<file path="config.mk">
export PLATFORM = ihp-sg13g2
export DESIGN_NAME = um_operand_fetch_flat
export DESIGN_NICKNAME = d
export VERILOG_FILES = /design/src/rtl/um_operand_fetch_if.sv /design/src/rtl/um_operand_fetch.sv /design/src/flat_wrapper.sv
export SDC_FILE = /design/constraint.sdc
export NUM_CORES = 1
export LEC_CHECK = 0
export BUFFER_PORTS_ARGS = -buffer_cell sg13g2_buf_2
export CORE_MARGIN = 22
export CORE_UTILIZATION = 45
export DETAILED_ROUTE_END_ITERATION = 7
export PLACE_DENSITY = 0.83
export SLEW_MARGIN = 20
export SYNTH_ARGS = -nofsm -noshare
export SYNTH_HDL_FRONTEND = slang
export SYNTH_SLANG_ARGS = --single-unit
</file>
<file path="constraint.sdc">
create_clock -name clk -period 2.3 [get_ports clk]
set_clock_uncertainty 0.05 [all_clocks]
set_input_delay 0.46 -clock clk [delete_from_list [all_inputs] [get_ports clk]]
set_output_delay 0.46 -clock clk [all_outputs]
set_load 0.02 [all_outputs]
</file>
<file path="src/rtl/um_operand_fetch_if.sv">
// Bus bundle between the UM operand-fetch sequencer and its neighbours
// (instruction source, register bank, execute stage).
interface um_operand_fetch_if;
    localparam int unsigned DW = 32;
    localparam int unsigned RW = 3;
    localparam int unsigned OW = 4;

    logic          instr_valid;
    logic [DW-1:0] instr;
    logic          instr_ready;

    logic [DW-1:0] rb_data;
    logic [RW-1:0] rb_sel;
    logic          rb_mode;
    logic [DW-1:0] rb_q;

    logic          op_valid;
    logic          op_ready;
    logic [OW-1:0] op_code;
    logic [RW-1:0] op_a_sel;
    logic [DW-1:0] op_a;
    logic [DW-1:0] op_b;
    logic [DW-1:0] op_c;
    logic [DW-1:0] op_imm;

    logic          wb_valid;
    logic [RW-1:0] wb_sel;
    logic [DW-1:0] wb_data;
    logic          wb_ready;

    modport master (
        input  instr_valid, instr, rb_q, op_ready, wb_valid, wb_sel, wb_data,
        output instr_ready, rb_data, rb_sel, rb_mode,
               op_valid, op_code, op_a_sel, op_a, op_b, op_c, op_imm, wb_ready
    );

    modport slave (
        output instr_valid, instr, rb_q, op_ready, wb_valid, wb_sel, wb_data,
        input  instr_ready, rb_data, rb_sel, rb_mode,
               op_valid, op_code, op_a_sel, op_a, op_b, op_c, op_imm, wb_ready
    );
endinterface

</file>
<file path="src/rtl/um_operand_fetch.sv">
// UM operand fetch: pipelined A/B/C reads from the register bank plus writeback arbitration.
// Define UM_FETCH_SKIP_EN to read only the operands each opcode consumes.
module um_operand_fetch (
    input  logic               clk,
    input  logic               reset,
    um_operand_fetch_if.master bus_io
);
    localparam int unsigned DW = 32;
    localparam int unsigned RW = 3;
    localparam int unsigned OW = 4;
    localparam int unsigned IW = 25;
    localparam int unsigned SW = 3;

    localparam logic [2:0] S_IDLE     = 3'd0;
    localparam logic [2:0] S_ISSUE_A  = 3'd1;
    localparam logic [2:0] S_ISSUE_B  = 3'd2;
    localparam logic [2:0] S_ISSUE_C  = 3'd3;
    localparam logic [2:0] S_CAP_LAST = 3'd4;
    localparam logic [2:0] S_PRESENT  = 3'd5;

    localparam logic [1:0] P_NONE = 2'd0;
    localparam logic [1:0] P_A    = 2'd1;
    localparam logic [1:0] P_B    = 2'd2;
    localparam logic [1:0] P_C    = 2'd3;

    localparam logic [OW-1:0] OPC_ORTHO = 4'd13;

    logic [SW-1:0] state_q, state_d;
    logic [1:0]    pend_q, pend_d;
    logic [2:0]    need_q, need_d;
    logic [RW-1:0] idx_a_q, idx_a_d;
    logic [RW-1:0] idx_b_q, idx_b_d;
    logic [RW-1:0] idx_c_q, idx_c_d;
    logic [OW-1:0] op_code_q, op_code_d;
    logic [RW-1:0] op_a_sel_q, op_a_sel_d;
    logic [DW-1:0] op_a_q, op_a_d;
    logic [DW-1:0] op_b_q, op_b_d;
    logic [DW-1:0] op_c_q, op_c_d;
    logic [DW-1:0] op_imm_q, op_imm_d;
    logic          op_valid_q, op_valid_d;

    logic          instr_ready_c;
    logic          accept_c;
    logic          wb_ok_c;
    logic          rb_mode_c;
    logic [RW-1:0] rb_sel_c;
    logic [DW-1:0] rb_data_c;
    logic [OW-1:0] opc_c;

    assign opc_c         = bus_io.instr[31:28];
    assign instr_ready_c = (state_q == S_IDLE) && !bus_io.wb_valid && !reset;
    assign accept_c      = bus_io.instr_valid && instr_ready_c;
    assign wb_ok_c       = !reset && bus_io.wb_valid &&
                           ((state_q == S_IDLE) || (state_q == S_PRESENT));

`ifdef UM_FETCH_SKIP_EN
    // Operand usage mask {A,B,C} per opcode.
    function automatic logic [2:0] need_of(input logic [OW-1:0] opc);
        case (opc)
            4'd0, 4'd2:                         need_of = 3'b111;
            4'd1, 4'd3, 4'd4, 4'd5, 4'd6, 4'd12: need_of = 3'b011;
            4'd8, 4'd9, 4'd10:                  need_of = 3'b001;
            default:                            need_of = 3'b000;
        endcase
    endfunction
`endif

    // First remaining read in A,B,C order; CAP_LAST when nothing is left.
    function automatic logic [SW-1:0] next_issue(input logic [2:0] need);
        if (need[2])      next_issue = S_ISSUE_A;
        else if (need[1]) next_issue = S_ISSUE_B;
        else if (need[0]) next_issue = S_ISSUE_C;
        else              next_issue = S_CAP_LAST;
    endfunction

    always_comb begin
        state_d    = state_q;
        pend_d     = P_NONE;
        need_d     = need_q;
        idx_a_d    = idx_a_q;
        idx_b_d    = idx_b_q;
        idx_c_d    = idx_c_q;
        op_code_d  = op_code_q;
        op_a_sel_d = op_a_sel_q;
        op_a_d     = op_a_q;
        op_b_d     = op_b_q;
        op_c_d     = op_c_q;
        op_imm_d   = op_imm_q;
        op_valid_d = op_valid_q;

        // Read data for the select issued last cycle arrives now.
        case (pend_q)
            P_A:     op_a_d = bus_io.rb_q;
            P_B:     op_b_d = bus_io.rb_q;
            P_C:     op_c_d = bus_io.rb_q;
            default: ;
        endcase

        case (state_q)
            S_IDLE: begin
                if (accept_c) begin
                    op_code_d  = opc_c;
                    op_a_sel_d = (opc_c == OPC_ORTHO) ? bus_io.instr[27:25] : bus_io.instr[8:6];
                    op_imm_d   = (opc_c == OPC_ORTHO) ? DW'(bus_io.instr[IW-1:0]) : '0;
                    idx_a_d    = bus_io.instr[8:6];
                    idx_b_d    = bus_io.instr[5:3];
                    idx_c_d    = bus_io.instr[2:0];
                    op_a_d     = '0;
                    op_b_d     = '0;
                    op_c_d     = '0;
`ifdef UM_FETCH_SKIP_EN
                    need_d     = need_of(opc_c);
`else
                    need_d     = 3'b111;
`endif
                    state_d    = next_issue(need_d);
                end
            end
            S_ISSUE_A: begin
                pend_d  = P_A;
                state_d = next_issue({1'b0, need_q[1:0]});
            end
            S_ISSUE_B: begin
                pend_d  = P_B;
                state_d = next_issue({2'b00, need_q[0]});
            end
            S_ISSUE_C: begin
                pend_d  = P_C;
                state_d = S_CAP_LAST;
            end
            S_CAP_LAST: begin
                state_d    = S_PRESENT;
                op_valid_d = 1'b1;
            end
            S_PRESENT: begin
                if (bus_io.op_ready) begin
                    state_d    = S_IDLE;
                    op_valid_d = 1'b0;
                end
            end
            default: state_d = S_IDLE;
        endcase
    end

    // Single bank master: writeback wins in IDLE/PRESENT, read selects in ISSUE states.
    always_comb begin
        rb_mode_c = 1'b0;
        rb_sel_c  = '0;
        rb_data_c = '0;
        if (wb_ok_c) begin
            rb_mode_c = 1'b1;
            rb_sel_c  = bus_io.wb_sel;
            rb_data_c = bus_io.wb_data;
        end else if (!reset) begin
            case (state_q)
                S_ISSUE_A: rb_sel_c = idx_a_q;
                S_ISSUE_B: rb_sel_c = idx_b_q;
                S_ISSUE_C: rb_sel_c = idx_c_q;
                default:   ;
            endcase
        end
    end

    always_ff @(posedge clk) begin
        if (reset) begin
            state_q    <= S_IDLE;
            pend_q     <= P_NONE;
            need_q     <= '0;
            idx_a_q    <= '0;
            idx_b_q    <= '0;
            idx_c_q    <= '0;
            op_code_q  <= '0;
            op_a_sel_q <= '0;
            op_a_q     <= '0;
            op_b_q     <= '0;
            op_c_q     <= '0;
            op_imm_q   <= '0;
            op_valid_q <= 1'b0;
        end else begin
            state_q    <= state_d;
            pend_q     <= pend_d;
            need_q     <= need_d;
            idx_a_q    <= idx_a_d;
            idx_b_q    <= idx_b_d;
            idx_c_q    <= idx_c_d;
            op_code_q  <= op_code_d;
            op_a_sel_q <= op_a_sel_d;
            op_a_q     <= op_a_d;
            op_b_q     <= op_b_d;
            op_c_q     <= op_c_d;
            op_imm_q   <= op_imm_d;
            op_valid_q <= op_valid_d;
        end
    end

    assign bus_io.instr_ready = instr_ready_c;
    assign bus_io.wb_ready    = wb_ok_c;
    assign bus_io.rb_mode     = rb_mode_c;
    assign bus_io.rb_sel      = rb_sel_c;
    assign bus_io.rb_data     = rb_data_c;
    assign bus_io.op_valid    = op_valid_q;
    assign bus_io.op_code     = op_code_q;
    assign bus_io.op_a_sel    = op_a_sel_q;
    assign bus_io.op_a        = op_a_q;
    assign bus_io.op_b        = op_b_q;
    assign bus_io.op_c        = op_c_q;
    assign bus_io.op_imm      = op_imm_q;

endmodule

</file>
<file path="src/flat_wrapper.sv">
// flat-port wrapper written by rule: the top's interface ports become plain ports
module um_operand_fetch_flat 
  (clk, reset, bus_io_instr_valid, bus_io_instr, bus_io_rb_q, bus_io_op_ready, bus_io_wb_valid, bus_io_wb_sel, bus_io_wb_data, bus_io_instr_ready, bus_io_rb_data, bus_io_rb_sel, bus_io_rb_mode, bus_io_op_valid, bus_io_op_code, bus_io_op_a_sel, bus_io_op_a, bus_io_op_b, bus_io_op_c, bus_io_op_imm, bus_io_wb_ready);
  um_operand_fetch_if bus_io_i ();
  input  logic clk;
  input  logic reset;
  input wire logic [$bits(bus_io_i.instr_valid)-1:0] bus_io_instr_valid;
  input wire logic [$bits(bus_io_i.instr)-1:0] bus_io_instr;
  input wire logic [$bits(bus_io_i.rb_q)-1:0] bus_io_rb_q;
  input wire logic [$bits(bus_io_i.op_ready)-1:0] bus_io_op_ready;
  input wire logic [$bits(bus_io_i.wb_valid)-1:0] bus_io_wb_valid;
  input wire logic [$bits(bus_io_i.wb_sel)-1:0] bus_io_wb_sel;
  input wire logic [$bits(bus_io_i.wb_data)-1:0] bus_io_wb_data;
  output wire logic [$bits(bus_io_i.instr_ready)-1:0] bus_io_instr_ready;
  output wire logic [$bits(bus_io_i.rb_data)-1:0] bus_io_rb_data;
  output wire logic [$bits(bus_io_i.rb_sel)-1:0] bus_io_rb_sel;
  output wire logic [$bits(bus_io_i.rb_mode)-1:0] bus_io_rb_mode;
  output wire logic [$bits(bus_io_i.op_valid)-1:0] bus_io_op_valid;
  output wire logic [$bits(bus_io_i.op_code)-1:0] bus_io_op_code;
  output wire logic [$bits(bus_io_i.op_a_sel)-1:0] bus_io_op_a_sel;
  output wire logic [$bits(bus_io_i.op_a)-1:0] bus_io_op_a;
  output wire logic [$bits(bus_io_i.op_b)-1:0] bus_io_op_b;
  output wire logic [$bits(bus_io_i.op_c)-1:0] bus_io_op_c;
  output wire logic [$bits(bus_io_i.op_imm)-1:0] bus_io_op_imm;
  output wire logic [$bits(bus_io_i.wb_ready)-1:0] bus_io_wb_ready;
  assign bus_io_i.instr_valid = bus_io_instr_valid;
  assign bus_io_i.instr = bus_io_instr;
  assign bus_io_i.rb_q = bus_io_rb_q;
  assign bus_io_i.op_ready = bus_io_op_ready;
  assign bus_io_i.wb_valid = bus_io_wb_valid;
  assign bus_io_i.wb_sel = bus_io_wb_sel;
  assign bus_io_i.wb_data = bus_io_wb_data;
  assign bus_io_instr_ready = bus_io_i.instr_ready;
  assign bus_io_rb_data = bus_io_i.rb_data;
  assign bus_io_rb_sel = bus_io_i.rb_sel;
  assign bus_io_rb_mode = bus_io_i.rb_mode;
  assign bus_io_op_valid = bus_io_i.op_valid;
  assign bus_io_op_code = bus_io_i.op_code;
  assign bus_io_op_a_sel = bus_io_i.op_a_sel;
  assign bus_io_op_a = bus_io_i.op_a;
  assign bus_io_op_b = bus_io_i.op_b;
  assign bus_io_op_c = bus_io_i.op_c;
  assign bus_io_op_imm = bus_io_i.op_imm;
  assign bus_io_wb_ready = bus_io_i.wb_ready;
  um_operand_fetch u_core (.clk(clk), .reset(reset), .bus_io(bus_io_i));
endmodule
</file>
==> results of run 1 <==
-- cells by family (layout without fill, tap and decap cells) --
family,Yosys count,in the layout,synth area share [%]
XOR/XNOR,2,2,0.2393
multiplexers,6,6,0.8974
flip-flops,144,144,58.15
AO/OA/AOI/OAI,156,156,11.83
buffers and inverters,79,418,7.448
other,2,151,0.1197
AND/OR/NAND/NOR,331,331,21.31
-- cells in the final DEF, fill, tap and decap left out, types with 6 or more instances in the layout --
| cell type | synthesis | layout |
|---|---|---|
| and2_1 | 36 | 36 |
| buf_1 | 35 | 64 |
| a21oi_1 | 134 | 134 |
| nand2_1 | 243 | 243 |
| nand3_1 | 30 | 30 |
| buf_16 | 2 | 16 |
| inv_1 | 12 | 28 |
| buf_2 | 11 | 276 |
| tielo | 1 | 7 |
| o21ai_1 | 17 | 17 |
| mux2_1 | 6 | 6 |
| buf_8 | 13 | 33 |
| tiehi | 1 | 144 |
| nor2_1 | 6 | 6 |
| dfrbpq_1 | 144 | 144 |
-- through the flow --
step	hold WS [ns]	setup WS, ns
floorplan	0.2164	0.7674
global placement	0.2297	0.3468
detailed placement	0.2362	0.2700
CTS	0.1962	0.1915
global route	0.1901	0.05341
finish	0.2185	0.2124
-- flip-flops by register name (all words and copies together) (netlist names) --
register	cells
u_core.bus_io.op_a	32
u_core.need_q	1
u_core.idx_b_q	3
u_core.state_q	3
u_core.idx_a_q	3
u_core.bus_io.op_valid	1
u_core.bus_io.op_b	32
u_core.bus_io.op_code	4
u_core.bus_io.op_a_sel	3
u_core.pend_q	2
u_core.bus_io.op_c	32
u_core.bus_io.op_imm	25
u_core.idx_c_q	3
-- power by group through the flow --
| stage | Clock (mW) | Combinational (mW) | Sequential (mW) |
|---|---|---|---|
| after floorplan | 0 | 0.344 | 3.55 |
| after global placement | 0 | 0.512 | 3.54 |
| after global routing | 3.15 | 0.581 | 3.52 |
| after CTS | 3.02 | 0.523 | 3.51 |
| after detailed placement | 0 | 0.519 | 3.54 |
| final | 2.98 | 0.529 | 3.51 |
-- worst max-delay path: stages, from the launching register on --
cell and delay (ns):
dfrbpq_1 0.23, nor2_1 0.16, and3_1 0.25, buf_1 0.16, buf_1 0.17, and2_1 0.13, buf_2 0.10
-- metal layers --
layer	vias to the layer above	global-route usage (%)
Metal1	3270	-
Metal2	2799	23.43
Metal3	78	14.39
Metal4	2	0.2388
Metal5	-	0
-- worst paths after layout --
| check | start | endpoint | slack, ns | depth (start not counted) |
|---|---|---|---|---|
| min reg2reg | u_core.idx_a_q[0] | u_core.idx_a_q[0] | 0.24 | 2 |
| min | bus_io_instr[1] | u_core.idx_c_q[1] | 0.22 | 3 |
| max reg2reg | u_core.state_q[1] | u_core.bus_io.op_c[10] | 0.64 | 8 |
| max | u_core.state_q[1] | bus_io_rb_data[12] | 0.21 | 6 |
-- final cells by class --
cell class	instances	area share, %
inverter	12	0.3854
sequential	144	41.62
multi-input combinational	495	24.54
timing repair buffer	341	17.60
clock buffer	49	8.875
clock inverter	16	0.5139
tie	151	6.466
==> impl_metrics.toml, run 1 <==
[outcome]
status = "complete, but fails checks"
violations = "max-fanout violations"

[global_routing]
grt_pass1_wl_mm = 45.32
grt_pass1_vias = 6443
grt-ovfl-total = 0
grt_usage_pct = 9.254
grt_max_degree = 17
antenna_found_initial = 0

[synthesis]
synth_seq_cells = 144
ys.flop_type = "dfrbpq_1"
ys_types = 28
yosys_warnings = 1
ys_seq_area_share_pct = 58.15
synth_cells = 720
synth.area.top_cells = "dfrbpq_1, nand2_1, a21oi_1"
yosysMostFrequentCell = "nand2_1"
netlist.area_leader.share_pct = 58.15
yosys.area.top_type = "dfrbpq_1"
postSynthAreaPerCell_um2 = 16.85
synth_common_cells = "nand2_1, dfrbpq_1, a21oi_1"
syn_area_um2 = 12130

[critical_path]
path_max_fanout = 8
start_kind = "register"
endpoint_kind = "output pin"
crit_type = "register to output pin"
arrival_ns = 1.58
worstPathRequired_ns = 1.79

[floorplan]
pin_count = 278
die_h_um = 208.2
fp-row-count = 43
die_area_um2 = 43340
tap_cells = 0
design.core.area_um2 = 26600
die_w_um = 208.2
initial_core_util_pct = 45.60

[pwr]
power_frac_comb_pct = 7.5
p_leak_nw = 717.0
power.share.sequential_pct = 50.0
power_mw = 7.024
p_int_mw = 5.759
swShare_pct = 18.00
pwr_density_cell_nw_per_um2 = 414.4
power_switching_mw = 1.264
max-vdd-ir-drop_mv = 12.84
pwr-share-clk_pct = 42.5

[routing]
vias = 6149
drc = 0
highest_layer = "Metal5"
postRouteAntennaNets = 0
drt_wl_total_mm = 30.81
post_drt_wl_per_cell_um = 25.51
drt_first_pass_iters = 4
metal2_length_mm = 16.75
wl_metal3_mm = 13.58
vias_per_cell = 5.090
drtIter0Drc = 258
wl_metal4_um = 471

[finish]
num-fill-cells = 1321
fin_nets = 1298
area_growth_pct = 39.71
finish.utilization_pct = 63.70
n_antenna_cell = 0
finalNonFillerCells = 1208
final-seq-area_um2 = 7054
drive_above_1_share_pct = 27.48
final_area_um2 = 16950
multiInputGateArea_um2 = 4159

[job]
maxCapViolations = 0

[timing]
max_clock_freq_mhz = 479.0
fanout_violations = 1
slew_headroom_pct = 84.16
maxSlewViolCount = 0
min_period_ns = 2.088
hold_viol = 0
tightest_slew_ns = 0.3973
period_share_pct = 90.76
final-setup-viol-count = 0
grt_setup_unrepaired = "false"
setup_tns_ns = 0

[cts]
cts_root_buf = "buf_8"
cts.sinks = 144
cts_made_buffers = 49
clkLatencyLatePin_ns = 0.36
cts_htree_levels = 5
cts_tree = "built"
max-clock-path-buffers = 3
clk_pin_slew_ns = 0.03
postCtsSetupRepairBufs = 0
holdBufCountCts = 0
cts_resized = 0

[placed_design]
post-place-cells = 1143
dpl.hpwl_mm = 24.42
port_buffers = 270
placed_area_um2 = 15360
gp_congestion = 0.5858

[min_path]
hold_path.class = "input pin to register"
(Power assumes the default switching activity.)
==> run 2, diff against run 1 <==
- CORE_UTILIZATION: 45 -> 54
- PLACE_DENSITY: 0.83 -> 0.85
==> impl_metrics.toml, run 2 (synthesis results as in run 1) <==
[outcome]
status = "complete, but fails checks"
violations = "max-fanout violations"

[routing]
postRouteAntennaNets = 0
wl_metal3_mm = 13.30
drc = 0
vias = 6429
post_drt_wl_per_cell_um = 26.86
wl_metal4_um = 879
vias_per_cell = 5.326
drtIter0Drc = 417
drt_first_pass_iters = 5
metal2_length_mm = 18.24
drt_wl_total_mm = 32.42

[floorplan]
die_area_um2 = 37590
pin_count = 278
die_h_um = 193.9
die_w_um = 193.9
tap_cells = 0
fp-row-count = 39
design.core.area_um2 = 22080
initial_core_util_pct = 54.95

[pwr]
pwr_density_cell_nw_per_um2 = 416.6
power.share.sequential_pct = 49.8
swShare_pct = 18.35
p_leak_nw = 446.6
power_frac_comb_pct = 7.6
max-vdd-ir-drop_mv = 9.052
pwr-share-clk_pct = 42.6
p_int_mw = 5.757
power_switching_mw = 1.294

[timing]
tightest_slew_ns = 0.4079
maxSlewViolCount = 0
final-setup-viol-count = 0
grt_setup_unrepaired = "false"
period_share_pct = 89.43
hold_viol = 0
max_clock_freq_mhz = 486.1
setup_tns_ns = 0
slew_headroom_pct = 83.73
fanout_violations = 1
min_period_ns = 2.057

[finish]
finish.utilization_pct = 76.67
drive_above_1_share_pct = 27.09
num-fill-cells = 928
area_growth_pct = 39.53
fin_nets = 1297
n_antenna_cell = 0
finalNonFillerCells = 1207
most-common-layout-cells = "buf_2, nand2_1, dfrbpq_1, tiehi, a21oi_1"
final_common_cell = "buf_2"

[critical_path]
path_max_fanout = 8
arrival_ns = 1.55
start_kind = "register"
crit_type = "register to output pin"
endpoint_kind = "output pin"
worstPathRequired_ns = 1.79

[cts]
cts_htree_levels = 5
holdBufCountCts = 0
cts_tree = "built"
postCtsSetupRepairBufs = 0
clkLatencyLatePin_ns = 0.36
cts_made_buffers = 49
max-clock-path-buffers = 3
cts_root_buf = "buf_8"
cts.sinks = 144
cts_resized = 0
clk_pin_slew_ns = 0.03

[global_routing]
grt_pass1_vias = 6505
grt_max_degree = 17
grt_usage_pct = 11.25
grt_pass1_wl_mm = 47.25
antenna_found_initial = 0
grt-ovfl-total = 0

[placed_design]
post-place-cells = 1142
dpl.hpwl_mm = 24.43
port_buffers = 270
gp_congestion = 0.5661

[min_path]
hold_path.class = "input pin to register"

[job]
maxCapViolations = 0
==> run 2: cell count changes in the layout (fill, tap and decap cells not counted) <==
| cell | previous run | this run |
|---|---|---|
| buf_4 | 1 | 0 |
| buf_2 | 276 | 272 |
| buf_1 | 64 | 68 |
==> run 2: worst max-delay path, stage by stage, from the launching register on <==
cell and delay (ns):
dfrbpq_1 0.27, xnor2_1 0.14, and3_1 0.25, buf_2 0.15, buf_1 0.15, and2_1 0.12
buf_2 0.10
==> run 2: routing by layer <==
| layer | GRT usage, % | part of all wire (%) |
|---|---|---|
| Metal4 | 0.3875 | 2.7 |
| Metal3 | 15.93 | 41 |
| Metal5 | 0 | 0 |
| Metal2 | 30.45 | 56 |
==> run 2: cell type report <==
| type | instances | area, um^2 | area share [%] |
|---|---|---|---|
| clock buffers | 49 | 1504 | 8.886 |
| clock inverters | 16 | 87.09 | 0.5145 |
| inverters | 12 | 65.32 | 0.3859 |
| multi-input cells | 495 | 4159 | 24.57 |
| flip-flops and latches | 144 | 7054 | 41.68 |
| tie cells | 151 | 1096 | 6.474 |
| repair buffers | 340 | 2961 | 17.49 |
==> run 2: through the flow <==
stage	power (mW)	cell area [um^2]	setup slack, ns	hold slack (ns)
after floorplan	3.898	13210	0.7674	0.2164
after global placement	4.050	15340	0.3988	0.2324
after detailed placement	4.061	15340	0.3485	0.2369
after CTS	7.064	16930	0.2259	0.1931
after global routing	7.248	16930	0.1063	0.1979
final	7.051	16930	0.2430	0.2122
==> run 2: path summary, 6_finish.rpt <==
check | startpoint | end | slack [ns] | cells past startpoint
setup reg to reg | u_core.state_q[1] | u_core.bus_io.op_b[10] | 0.76 | 7
hold / removal | bus_io_instr[0] | u_core.idx_c_q[0] | 0.21 | 3
setup / recovery | u_core.state_q[0] | bus_io_rb_data[15] | 0.24 | 6
hold reg to reg | u_core.bus_io.op_imm[12] | u_core.bus_io.op_imm[12] | 0.24 | 2
==> run 2: power by group through the flow <==
stage	Clock, mW	Sequential [mW]	Combinational (mW)
after floorplan	0	3.55	0.344
after global placement	0	3.54	0.510
after detailed placement	0	3.54	0.519
after CTS	3.02	3.51	0.527
after global routing	3.15	3.52	0.583
final	3.00	3.51	0.535
==> run 3, diff against run 2 <==
- ABC_AREA: default -> 1
- CORE_UTILIZATION: 54 -> 55
- PLACE_DENSITY: 0.85 -> 0.86
==> impl_metrics.toml, run 3 <==
[synthesis]
synth_comb_area_leader = "simple AND/OR/NAND/NOR gates"
yosysMostFrequentCell = "nor2_1"
yosys_warnings = 1
yosys.area.top_type = "dfrbpq_1"
synthXorXnorAreaFrac_pct = 0
synth.area.top_cells = "dfrbpq_1, nor2_1, a21oi_1"
synth_common_cells = "nor2_1, dfrbpq_1, a21oi_1"
syn_area_um2 = 12490
ys_seq_area_share_pct = 56.46
netlist.area_leader.share_pct = 56.46
synth_compound_area_share_pct = 7.769
synth-simple-area-share_pct = 26.91
ys.flop_type = "dfrbpq_1"
synthMuxAreaShare_pct = 0
synth_cells = 774
ys_types = 22
synth_seq_cells = 144
postSynthAreaPerCell_um2 = 16.14

[placed_design]
dpl.hpwl_mm = 24.26
post-place-cells = 1201
port_buffers = 270
gp_congestion = 0.6302

[cts]
cts_root_buf = "buf_8"
holdBufCountCts = 0
clk_pin_slew_ns = 0.03
clkLatencyLatePin_ns = 0.36
cts_made_buffers = 49
max-clock-path-buffers = 3
cts_tree = "built"
cts.sinks = 144
cts_htree_levels = 5
cts_resized = 0
postCtsSetupRepairBufs = 0

[global_routing]
antenna_found_initial = 0
grt_max_degree = 17
grtUsagemetal2_pct = 27.57
grt_usage_pct = 10.89
grt_util_metal4_pct = 0.08132
grt_pass1_wl_mm = 46.98
grt-ovfl-total = 0
grt_pass1_vias = 6419
use_metal3_pct = 17.11
busiest_layer = "Metal2"

[routing]
drt_first_pass_iters = 5
vias_per_cell = 4.975
vias = 6298
postRouteAntennaNets = 0
drt_wl_total_mm = 31.25
drtIter0Drc = 335
drc = 0
post_drt_wl_per_cell_um = 24.68

[critical_path]
start_kind = "register"
critPathBufInv = 3
crit_slowest_cell = "dfrbpq_1"
critPathMaxStageDelay_ns = 0.26
worstPathRequired_ns = 1.79
arrival_ns = 1.59
cp-startpoint = "u_core.state_q[2]"
endpoint_kind = "output pin"
critPathTopFamily = "buffers and inverters"
r2r-start = "u_core.state_q[2]"
crit_chain = "nand3_1 -> a21oi_1 -> nand2_2 -> buf_1 -> buf_1 -> nor2b_1 -> buf_2"
crit_type = "register to output pin"
cpMostUsedCell = "buf_1"
path_max_fanout = 8

[finish]
area_growth_pct = 38.43
most-common-layout-cells = "buf_2, nor2_1, dfrbpq_1, tiehi, a21oi_1"
drive_above_1_share_pct = 29.23
finalNonFillerCells = 1266
n_antenna_cell = 0
finish.utilization_pct = 78.09
final_common_cell = "buf_2"
num-fill-cells = 918
fin_nets = 1356

[min_path]
holdCritStartpoint = "bus_io_instr[17]"
hold_path.class = "input pin to register"

[job]
maxCapViolations = 0

[floorplan]
die_w_um = 194.7
fp-row-count = 39
die_area_um2 = 37920
die_h_um = 194.7
design.core.area_um2 = 22150
initial_core_util_pct = 56.41
pin_count = 278
tap_cells = 0

[pwr]
p_leak_nw = 433.6
max-vdd-ir-drop_mv = 3.266
pwr_density_cell_nw_per_um2 = 404.8

[timing]
tightest_slew_ns = 0.2689
slew_headroom_pct = 89.28
setup_tns_ns = 0
max_clock_freq_mhz = 476.3
maxSlewViolCount = 0
fanout_violations = 1
hold_viol = 0
min_period_ns = 2.100
whs_ns = 0.2200
grt_setup_unrepaired = "false"
final-setup-viol-count = 0
period_share_pct = 91.28

[outcome]
status = "complete, but fails checks"
violations = "max-fanout violations"
[run 3: changes by cell type in the layout (fill, tap and decap cells not counted), sizes merged, moves of 12 or more]
cell	delta
a21oi	-34
and2	-36
inv	+35
nand2	-142
nand3	+12
nor2	+212
nor2b	+37
o21ai	-13
[run 3: report_power, final]
group	total (mW)	switching [mW]	internal, mW
clock network	3.00	0.916	2.08
logic	0.493	0.317	0.176
registers	3.51	0.0290	3.48
[run 3: cells by family (layout without fill, tap and decap cells)]
| kind of cell | after synthesis | after routing |
|---|---|---|
| simple gates | 416 | 416 |
| flops | 144 | 144 |
| compound gates | 107 | 107 |
| buf+inv | 105 | 448 |
| other cells | 2 | 151 |
[run 3: layout make-up]
| class | count | area (um^2) | area share [%] |
|---|---|---|---|
| Sequential cell | 144 | 7054 | 40.79 |
| Multi-Input combinational cell | 523 | 4333 | 25.05 |
| Timing Repair Buffer | 336 | 2932 | 16.95 |
| Clock buffer | 49 | 1504 | 8.697 |
| Tie cell | 151 | 1096 | 6.337 |
| Inverter | 47 | 288.5 | 1.668 |
| Clock inverter | 16 | 87.09 | 0.5036 |
[run 3: metrics by stage]
stage	setup WS [ns]	total power, mW	cell area, um^2
global route	0.05405	7.205	17290
floorplan	0.6762	3.870	13580
global placement	0.5616	4.008	15700
finish	0.2004	7.001	17290
detailed placement	0.5052	4.019	15700
CTS	0.1866	7.013	17290
[run 3: path summary, 6_finish.rpt]
| check | end | slack (ns) | cells after the start |
|---|---|---|---|
| worst max-delay path | bus_io_rb_data[23] | 0.20 | 7 |
| worst min-delay path | u_core.bus_io.op_imm[17] | 0.22 | 3 |
| worst max register to register | u_core.idx_c_q[1] | 0.77 | 9 |
| worst min register to register | u_core.bus_io.op_imm[13] | 0.23 | 2 |
[run 3: worst register-to-register path, delay by kind of cell (launching register included)]
kind          cells  stage delay [ns]
simple gates      5             0.47
flops             1             0.26
buf+inv           4             0.63
[run 3: metal layers]
layer	vias to the layer above	routed length (um)
Metal1	3352	-
Metal2	2812	16360
Metal3	132	14080
Metal4	2	804
Metal5	-	1
